## config.mk

```make
export PLATFORM = ihp-sg13g2
export DESIGN_NAME = skeleton_cpu_flat
export DESIGN_NICKNAME = d
export VERILOG_FILES = /design/src/rtl/skeleton_cpu_if.sv /design/src/rtl/skeleton_cpu.sv /design/src/flat_wrapper.sv
export SDC_FILE = /design/constraint.sdc
export NUM_CORES = 2
export LEC_CHECK = 0
export BUFFER_PORTS_ARGS = -buffer_cell sg13g2_buf_2
export CELL_PAD_IN_SITES_DETAIL_PLACEMENT = 1
export CELL_PAD_IN_SITES_GLOBAL_PLACEMENT = 2
export CORE_ASPECT_RATIO = 0.9
export CORE_MARGIN = 20
export CORE_UTILIZATION = 40
export CTS_CLUSTER_DIAMETER = 50
export CTS_CLUSTER_SIZE = 7
export DETAILED_ROUTE_END_ITERATION = 12
export PLACE_DENSITY = 0.77
export SKIP_LAST_GASP = 1
export SYNTH_ARGS = -nofsm -noshare
export SYNTH_HDL_FRONTEND = slang
export SYNTH_SLANG_ARGS = --single-unit
```

## constraint.sdc

```tcl
create_clock -name clock -period 4.4 [get_ports clock]
set_input_delay 0.88 -clock clock [delete_from_list [all_inputs] [get_ports clock]]
set_output_delay 0.88 -clock clock [all_outputs]
set_load 0.01 [all_outputs]
```

## src/rtl/skeleton_cpu_if.sv

```systemverilog
// skeleton_cpu_if: memory-side bus of the skeleton_cpu core.
//   address_imem : word address of the current instruction (PC)
//   q_imem       : instruction word, combinational for address_imem
//   address_dmem : data word address
//   data         : store data for sw
//   wren         : data memory write enable
//   q_dmem       : load data, combinational for address_dmem
// The core uses the master modport. The memory side uses the slave modport.
interface skeleton_cpu_if;
  logic [11:0] address_imem;
  logic [31:0] q_imem;
  logic [11:0] address_dmem;
  logic [31:0] data;
  logic        wren;
  logic [31:0] q_dmem;

  modport master (
    output address_imem,
    output address_dmem,
    output data,
    output wren,
    input  q_imem,
    input  q_dmem
  );

  modport slave (
    input  address_imem,
    input  address_dmem,
    input  data,
    input  wren,
    output q_imem,
    output q_dmem
  );
endinterface

```

## src/rtl/skeleton_cpu.sv

```systemverilog
// skeleton_cpu: single-cycle 32-bit core (PC, decoder, ALU, branch/jump, 32x32 register file).
// Every instruction is fetched, executed and retired within one clock.
// Ports:
//   clock  : sole clock; all state updates on the rising edge
//   reset  : asynchronous, active-low
//   bus    : skeleton_cpu_if.master (instruction and data memory)
// Optional macro SKELETON_DEBUG_EN adds these ports:
//   ctrl_writeEnable, ctrl_writeReg, data_writeReg : view of the register write port
module skeleton_cpu (
  input  logic           clock,
  input  logic           reset,
  skeleton_cpu_if.master bus
`ifdef SKELETON_DEBUG_EN
  ,
  output logic           ctrl_writeEnable,
  output logic [4:0]     ctrl_writeReg,
  output logic [31:0]    data_writeReg
`endif
);

  localparam logic [4:0] OpRType = 5'b00000;
  localparam logic [4:0] OpJ     = 5'b00001;
  localparam logic [4:0] OpBne   = 5'b00010;
  localparam logic [4:0] OpJal   = 5'b00011;
  localparam logic [4:0] OpJr    = 5'b00100;
  localparam logic [4:0] OpAddi  = 5'b00101;
  localparam logic [4:0] OpBlt   = 5'b00110;
  localparam logic [4:0] OpSw    = 5'b00111;
  localparam logic [4:0] OpLw    = 5'b01000;
  localparam logic [4:0] OpSetx  = 5'b10101;
  localparam logic [4:0] OpBex   = 5'b10110;

  localparam logic [4:0] AluAdd  = 5'b00000;
  localparam logic [4:0] AluSub  = 5'b00001;
  localparam logic [4:0] AluAnd  = 5'b00010;
  localparam logic [4:0] AluOr   = 5'b00011;
  localparam logic [4:0] AluSll  = 5'b00100;
  localparam logic [4:0] AluSra  = 5'b00101;

  localparam logic [4:0] RegStatus = 5'd30;
  localparam logic [4:0] RegLink   = 5'd31;

  logic [11:0] pc_q, pc_d;
  logic [31:0] rf_q [32];

  // Instruction fields
  logic [31:0] instr;
  logic [4:0]  opcode, rd, rs, rt, shamt, aluop;
  logic [31:0] imm_n, imm_t;
  logic        unused_instr;

  assign instr        = bus.q_imem;
  assign opcode       = instr[31:27];
  assign rd           = instr[26:22];
  assign rs           = instr[21:17];
  assign rt           = instr[16:12];
  assign shamt        = instr[11:7];
  assign aluop        = instr[6:2];
  assign imm_n        = {{15{instr[16]}}, instr[16:0]};
  assign imm_t        = {5'b00000, instr[26:0]};
  assign unused_instr = ^instr[1:0];

  // r0 is never written, so its storage stays at the reset value of zero.
  logic [31:0] rd_val, rs_val, rt_val, status_val;
  assign rd_val     = rf_q[rd];
  assign rs_val     = rf_q[rs];
  assign rt_val     = rf_q[rt];
  assign status_val = rf_q[RegStatus];

  // ALU
  logic [31:0] sum, diff, sum_imm;
  logic        ovf_add, ovf_sub, ovf_addi;

  assign sum      = rs_val + rt_val;
  assign diff     = rs_val - rt_val;
  assign sum_imm  = rs_val + imm_n;
  assign ovf_add  = (rs_val[31] == rt_val[31]) && (sum[31] != rs_val[31]);
  assign ovf_sub  = (rs_val[31] != rt_val[31]) && (diff[31] != rs_val[31]);
  assign ovf_addi = (rs_val[31] == imm_n[31]) && (sum_imm[31] != rs_val[31]);

  logic [11:0] pc_plus1, pc_branch, pc_target;
  assign pc_plus1  = pc_q + 12'd1;
  assign pc_branch = pc_plus1 + imm_n[11:0];
  assign pc_target = instr[11:0];

  // Register write port
  logic        we;
  logic        we_eff;
  logic [4:0]  waddr;
  logic [31:0] wdata;
  logic        rd_nz;

  assign rd_nz = (rd != 5'd0);

  always_comb begin
    we    = 1'b0;
    waddr = rd;
    wdata = '0;
    pc_d  = pc_plus1;

    case (opcode)
      OpRType: begin
        case (aluop)
          AluAdd: begin
            // An overflow redirects the write to the status register. With rd = r0
            // the whole write is dropped, status included.
            we = rd_nz;
            if (ovf_add) begin
              waddr = RegStatus;
              wdata = 32'd1;
            end else begin
              wdata = sum;
            end
          end
          AluSub: begin
            we = rd_nz;
            if (ovf_sub) begin
              waddr = RegStatus;
              wdata = 32'd3;
            end else begin
              wdata = diff;
            end
          end
          AluAnd: begin
            we    = 1'b1;
            wdata = rs_val & rt_val;
          end
          AluOr: begin
            we    = 1'b1;
            wdata = rs_val | rt_val;
          end
          AluSll: begin
            we    = 1'b1;
            wdata = rs_val << shamt;
          end
          AluSra: begin
            we    = 1'b1;
            wdata = $signed(rs_val) >>> shamt;
          end
          default: ;
        endcase
      end
      OpAddi: begin
        we = rd_nz;
        if (ovf_addi) begin
          waddr = RegStatus;
          wdata = 32'd2;
        end else begin
          wdata = sum_imm;
        end
      end
      OpLw: begin
        we    = 1'b1;
        wdata = bus.q_dmem;
      end
      OpJ: pc_d = pc_target;
      OpJal: begin
        we    = 1'b1;
        waddr = RegLink;
        wdata = {20'd0, pc_plus1};
        pc_d  = pc_target;
      end
      OpJr: pc_d = rd_val[11:0];
      OpBne: begin
        if (rd_val != rs_val) pc_d = pc_branch;
      end
      OpBlt: begin
        if ($signed(rd_val) < $signed(rs_val)) pc_d = pc_branch;
      end
      OpSetx: begin
        we    = 1'b1;
        waddr = RegStatus;
        wdata = imm_t;
      end
      OpBex: begin
        if (status_val != 32'd0) pc_d = pc_target;
      end
      default: ;
    endcase
  end

  // Writes to r0 are dropped here, and the port is idle while reset is held.
  assign we_eff = we && (waddr != 5'd0) && reset;

  always_ff @(posedge clock or negedge reset) begin
    if (!reset) begin
      pc_q <= '0;
      for (int i = 0; i < 32; i++) begin
        rf_q[i] <= '0;
      end
    end else begin
      pc_q <= pc_d;
      if (we_eff) begin
        rf_q[waddr] <= wdata;
      end
    end
  end

  assign bus.address_imem = pc_q;
  assign bus.address_dmem = sum_imm[11:0];
  assign bus.data         = rd_val;
  assign bus.wren         = (opcode == OpSw) && reset;

`ifdef SKELETON_DEBUG_EN
  assign ctrl_writeEnable = we_eff;
  assign ctrl_writeReg    = waddr;
  assign data_writeReg    = wdata;
`endif

endmodule

```

## src/flat_wrapper.sv

```systemverilog
// flat-port wrapper written by rule: the top's interface ports become plain ports
module skeleton_cpu_flat 
  (clock, reset, bus_address_imem, bus_address_dmem, bus_data, bus_wren, bus_q_imem, bus_q_dmem);
  skeleton_cpu_if bus_i ();
  input  logic clock;
  input  logic reset;
  output wire logic [$bits(bus_i.address_imem)-1:0] bus_address_imem;
  output wire logic [$bits(bus_i.address_dmem)-1:0] bus_address_dmem;
  output wire logic [$bits(bus_i.data)-1:0] bus_data;
  output wire logic [$bits(bus_i.wren)-1:0] bus_wren;
  input wire logic [$bits(bus_i.q_imem)-1:0] bus_q_imem;
  input wire logic [$bits(bus_i.q_dmem)-1:0] bus_q_dmem;
  assign bus_address_imem = bus_i.address_imem;
  assign bus_address_dmem = bus_i.address_dmem;
  assign bus_data = bus_i.data;
  assign bus_wren = bus_i.wren;
  assign bus_i.q_imem = bus_q_imem;
  assign bus_i.q_dmem = bus_q_dmem;
  skeleton_cpu u_core (.clock(clock), .reset(reset), .bus(bus_i));
endmodule
```

# == After elaboration in Yosys (flattened, before gate mapping) ==
# Cells that the tools add are included.
# totals
regBits,1036
latchBits,0
ram_bits,0
mem_bits_ro,0
out_inout_bits,57
word_cells,118
n_memories,0
# op_classes
addsub,5
multipliers,0
div_mod_pow,0
n_lt_le_gt_ge,6
n_eq_ne,22
n_shift,2
mux,28
bitwise_logic,6
n_reduce_logical,16
# op_table
operator,n
$bwmux 1024,1
$bmux 32 s5,3
$mux 32,10
$pmux 32 s6,1
$demux 32 s5,1
$pmux 32 s5,1
$add 32x32->32,2
$pmux 12 s5,1
$mux 12,3
$and 32x32->32,1
$lt 32x32->1,1
$ne 32x32->1,1
$or 32x32->32,1
$reduce_bool 32->1,1
$shl 32x5->32,1
$sshr 32x5->32,1
$sub 32x32->32,1
$eq 5x3->1 const B,6
$ge 6x6->1 const B,4
$not 5->6,4
$eq 5x2->1 const B,4
$pmux 5 s4,1
$mux 5,3
$add 12x1->12 const B,1
other kinds (16),31

# == Depth between registers and ports, before layout ==
# logic_depth
depth_word,16
mapped_depth,32

# == Worst setup path before layout ==
# Ideal clock, no wire load.
# synth_path
kind,input to register
startpoint,in bus_q_imem[19]
endpoint,reg u_core.rf_q[722] (netlist name)
setup_ps,122
arrival_time_ps,3965
t_required_ps,4278
setup_slack_ps,313
cell_stages,29
n_path_buf,13
cell_sequence,buf_16 -> buf_16 -> buf_16 -> mux4_1 -> o21ai_1 -> a21oi_2 -> nor4_2 -> buf_8 -> nor2b_2 -> a221oi_1 -> a21o_1 -> buf_8 -> nand3b_1 -> o21ai_1 -> buf_8 -> a21o_2 -> buf_8 -> nand2_2 -> a221oi_1 -> buf_2 -> a21o_2 -> buf_8 -> and3_2 -> buf_8 -> buf_8 -> and4_1 -> buf_8 -> buf_8 -> mux2_1
# synth_between
elab_chain_cells,16
# synth_lines
element,line,source
"start, declared",flat_wrapper.sv:11,input wire logic [$bits(bus_i.q_imem)-1:0] bus_q_imem;
$not 5->6 (implied by the code) (*),skeleton_cpu.sv:66,assign rs_val = rf_q[rs];
$bmux 32 s5 (*),skeleton_cpu.sv:66,
$mux 32 (implied by the code) (*) (2 in series),skeleton_cpu.sv:66,
$sub 32x32->32 or $add 32x32->32 (tied branches),"skeleton_cpu.sv:75, skeleton_cpu.sv:74",
"$ne 1x1->1, on equally long branches","skeleton_cpu.sv:78, skeleton_cpu.sv:77",
"$logic_and 1x1->1, on equally long branches","skeleton_cpu.sv:78, skeleton_cpu.sv:77",
"$mux 5, on equally long branches","skeleton_cpu.sv:117, skeleton_cpu.sv:108",
$pmux 5 s2,skeleton_cpu.sv:103,case (aluop)
$pmux 5 s4,skeleton_cpu.sv:101,case (opcode)
$not 5->6 (implied by the code),skeleton_cpu.sv:194,rf_q[waddr] <= wdata;
$ge 6x6->1 (implied by the code) or $lt 6x1->1 (tied branches),skeleton_cpu.sv:194,
$logic_and 1x1->1 (implied by the code),skeleton_cpu.sv:194,
$mux 32 (implied by the code),skeleton_cpu.sv:194,
$demux 32 s5,skeleton_cpu.sv:194,
$bwmux 1024,skeleton_cpu.sv:194,
"end signal, assigned by index",skeleton_cpu.sv:194,
"end, declared",skeleton_cpu.sv:44,logic [31:0] rf_q [32];
# Every way passes the cells marked *; elsewhere a longest branch is shown, timed or not. The select of a mux whose other input is x is not followed.
# A chain may end at the register's enable or synchronous reset.

# == Worst setup path in the final report ==
# layout_path
startpoint,in bus_q_imem[12]
endpoint,reg u_core.rf_q[20] (netlist name)
# layout_between
elab_chain_cells,16
# layout_lines
element,line,source
$not 5->6 (implied by the code),skeleton_cpu.sv:67,assign rt_val = rf_q[rt];
$bmux 32 s5,skeleton_cpu.sv:67,
$mux 32 (implied by the code) (2 in series),skeleton_cpu.sv:67,
$sub 32x32->32 or $add 32x32->32 (tied branches),"skeleton_cpu.sv:75, skeleton_cpu.sv:74",
"$ne 1x1->1, on equally long branches","skeleton_cpu.sv:78, skeleton_cpu.sv:77",
"$logic_and 1x1->1, on equally long branches","skeleton_cpu.sv:78, skeleton_cpu.sv:77",
"$mux 5, on equally long branches","skeleton_cpu.sv:117, skeleton_cpu.sv:108",
$pmux 5 s2,skeleton_cpu.sv:103,
$pmux 5 s4,skeleton_cpu.sv:101,
$not 5->6 (implied by the code),skeleton_cpu.sv:194,
$ge 6x6->1 (implied by the code) or $lt 6x1->1 (tied branches),skeleton_cpu.sv:194,
$logic_and 1x1->1 (implied by the code),skeleton_cpu.sv:194,
$mux 32 (implied by the code),skeleton_cpu.sv:194,
$demux 32 s5,skeleton_cpu.sv:194,
$bwmux 1024,skeleton_cpu.sv:194,
# Several ways; a longest one is shown, not always the timed one. The select of a mux whose other input is x is not followed.

==> key figures <==
Cells and area
  • P&R area growth vs syn: 19.45%
  • Count of non-filler cells in the finished layout: 9,334
  • N_diodes: 0
  • Commonest non-fill, non-tap cell in the layout: buf_1
  • Nets@finish: 9,288
  • Leading cell types in the layout, fill and taps excluded: 1,410 x buf_1, 1,299 x mux2_1, 1,004 x dfrbpq_1, 694 x mux4_1, 526 x nor2_1
  • Post-route cell area: 181,000 µm²
  • Share of cells above drive strength 1: 0.1975

Pwr
  • Pwr dens: between 150 and 200 nW/µm²
  • VDD IR-drop max: roughly 7 mV
  • Leak: 12,940 nW

Setup path
  • Critical path class: primary input to flop
  • Startpoint class of the critical path: primary input
  • Crit path buffers/inverters: 12
  • Largest delay share family, worst path: buffers and inverters
  • CP max stage delay: 0.31 ns
  • Data arrival, critical path: ~5.0 ns
  • Critical Path Fanout Max: 8
  • Critical-path top delay cell: a221oi_1
  • Setup crit end kind: flop
  • Flop2flop setup slack: between 0.2 and 0.25 ns
  • CP required: about 4.7 ns

Detailed routing
  • Final wirelength: about 530,000 µm
  • DRT Pass-1 Iters: 5
  • Wire per inst: 56.95 µm
  • Drt via density: 7.994
  • Routed Antenna Nets: 0
  • DRC viols: 0
  • Initial drt markers: 7,593
  • Vias: 74.62k

GRT
  • Vias in the first global route: between 70k and 80k
  • Total grt overflow: 0
  • First-pass GRT wire length: 700,000 µm
  • Largest net degree at the start of global routing: 17
  • Initial antenna violation count: 5
  • Total track usage: 0.1478

Place
  • # placed instances: between 8k and 9k
  • Dpl cell area: 161,200 µm²
  • Gpl congestion: 0.5765
  • PortBufs: ~120
  • Hpwl dp: 400,800 µm
  • Place WS: -1.104 ns

CTS
  • Clk slew on worst S/H paths: roughly 0.02 ns
  • TritonCTS clock tree: done
  • H-tree Lvls: 5
  • Hold bufs inserted after CTS: 0
  • # clock sinks: 1,004
  • TritonCTS Buffers: 236
  • CTS Buffer Depth: 4
  • Clock latency on the worst-skew pair: 0.46 ns
  • Clk root buf: buf_16

Status
  • Failing checks: fanout limit, setup timing
  • Status: complete, but fails checks

STA
  • Worst setup margin: -0.2838 ns
  • Setup TNS after final layout: -141.55 ns
  • Clk_skew: 0.02404 ns
  • Maximum clock frequency: 0.2135 GHz
  • Period utilisation layout: 1.064
  • Hold slack: 0.3187 ns
  • Tightest Pin Transition: a little under 0.9 ns
  • Min Tclk post-route: between 4 and 5 ns
  • Max-fanout violation count: 1
  • Final Hold Viols: 0
  • Setup violations, final: around 980
  • Final Max Slew Viols: 0
  • RSZ-0062 raised after global routing: yes
  • Tightest slew margin relative to the limit: 0.6445

Yosys
  • Cell count after synthesis: 8,194
  • Syn nets: 8,260
  • Mapped Area: 151,500 µm²
  • Main flop type after synthesis: dfrbpq_1
  • Yosys warning count: 1
  • Sequential share of the synthesized area: 0.3247
  • FF+latch count, synth: 1,004
  • Syn Area/Cell: around 18 µm²
  • Netlist cell types: 43

Floorplan
  • Tapcell Cnt: 0
  • Core area: approximately 380,000 µm²
  • Die Height: 623.8 µm
  • Die outline width: 688.7 µm
  • FP Rows: 153
  • Starting Density: 0.4039
  • IO Count: 123
  • Total die area: 429,600 µm²

Hold path
  • Hold WC Path Type: flop to flop

Flow run
  • # Max-Cap Violations: 0
-- cell type report --
type / instances / area [µm²]
Multi-Input combinational cell: 5064 / 79760
Fill cell: 23380 / 194100
Clock inverter: 73 / 537.1
Clock buffer: 277 / 12110
Sequential cell: 1004 / 49180
Timing Repair Buffer: 2752 / 38410
Inverter: 164 / 954.4
-- cells by family after synthesis --
group / after synthesis / synth area share
flip-flops: 1004 / 0.3247
multiplexers: 1993 / 0.3301
AND/OR/NAND/NOR: 1842 / 0.1070
AO/OA/AOI/OAI: 1078 / 0.07228
XOR/XNOR: 151 / 0.01447
buffers and inverters: 2126 / 0.1514
-- power breakdown --
| part | internal (mW) | switching [mW] | total, mW |
|---|---|---|---|
| registers | 12.7 | 0.212 | 12.9 |
| logic | 2.27 | 2.35 | 4.63 |
| clock network | 8.88 | 3.91 | 12.8 |
-- synthesized netlist by cell type (20+ instances only) --
cell type / n / area (µm²)
mux2_1: 1299 / 23570
buf_1: 1248 / 9057
dfrbpq_1: 1004 / 49180
mux4_1: 694 / 26440
nor2_1: 542 / 3934
nand2_1: 413 / 2997
o21ai_1: 405 / 3674
a21oi_1: 344 / 3121
buf_8: 276 / 6510
buf_2: 209 / 1896
buf_4: 190 / 2758
inv_1: 150 / 816.5
and2_1: 145 / 1315
a22oi_1: 138 / 1497
nand2b_1: 124 / 1125
a221oi_1: 117 / 1698
nand3_1: 114 / 1034
xnor2_1: 114 / 1655
nor3_1: 101 / 916.3
a21o_1: 63 / 800.2
nor4_1: 63 / 685.8
or2_1: 56 / 508.0
nand4_1: 51 / 555.2
nor2b_1: 40 / 362.9
buf_16: 39 / 1769
xor2_1: 37 / 537.1
or4_1: 35 / 508.0
and4_1: 34 / 493.5
nor4_2: 20 / 435.5
-- per-stage QoR --
stage / power, mW / util
after detailed placement: 17.27 / 0.4299
final: 30.32 / 0.4825
after global routing: 30.81 / 0.4825
after global placement: 17.17 / 0.4299
after floorplan: 15.71 / -
after CTS: 29.88 / 0.4672
-- flip-flops by register name, indices dropped and copies added (netlist names) --
register / cells
u_core.bus.address_imem: 12
u_core.status_val: 32
u_core.rf_q: 960
-- worst paths after layout --
check / end / cells after the start / startpoint
setup reg to reg: u_core.rf_q[20] / 25 / u_core.rf_q[843]
hold reg to reg: u_core.rf_q[246] / 2 / u_core.rf_q[246]
max in group asynchronous: u_core.rf_q[161] / 8 / reset
setup / recovery: u_core.rf_q[20] / 28 / bus_q_imem[12]
min in group asynchronous: u_core.rf_q[475] / 2 / reset
hold / removal: u_core.rf_q[246] / 2 / u_core.rf_q[246]
-- tightest hold or removal path: stages (launching register included) --
cell	delay, ns
dfrbpq_1	0.20
nand2_1	0.05
o21ai_1	0.04
-- routing by layer --
layer	vias up	wire [µm]	GRT usage
Metal2	37710	244600	0.3402
Metal4	169	46630	0.01523
Metal5	-	2372	0.001037
Metal3	4502	238000	0.2441
Metal1	32240	-	-
-- what timing repair did --
action	in CTS	in global routing
setup buffers	64	165
gates resized for setup	115	392
pin swaps	58	108
setup endpoints to repair	999	966
No activity file was read; power rests on OpenSTA's default activity.
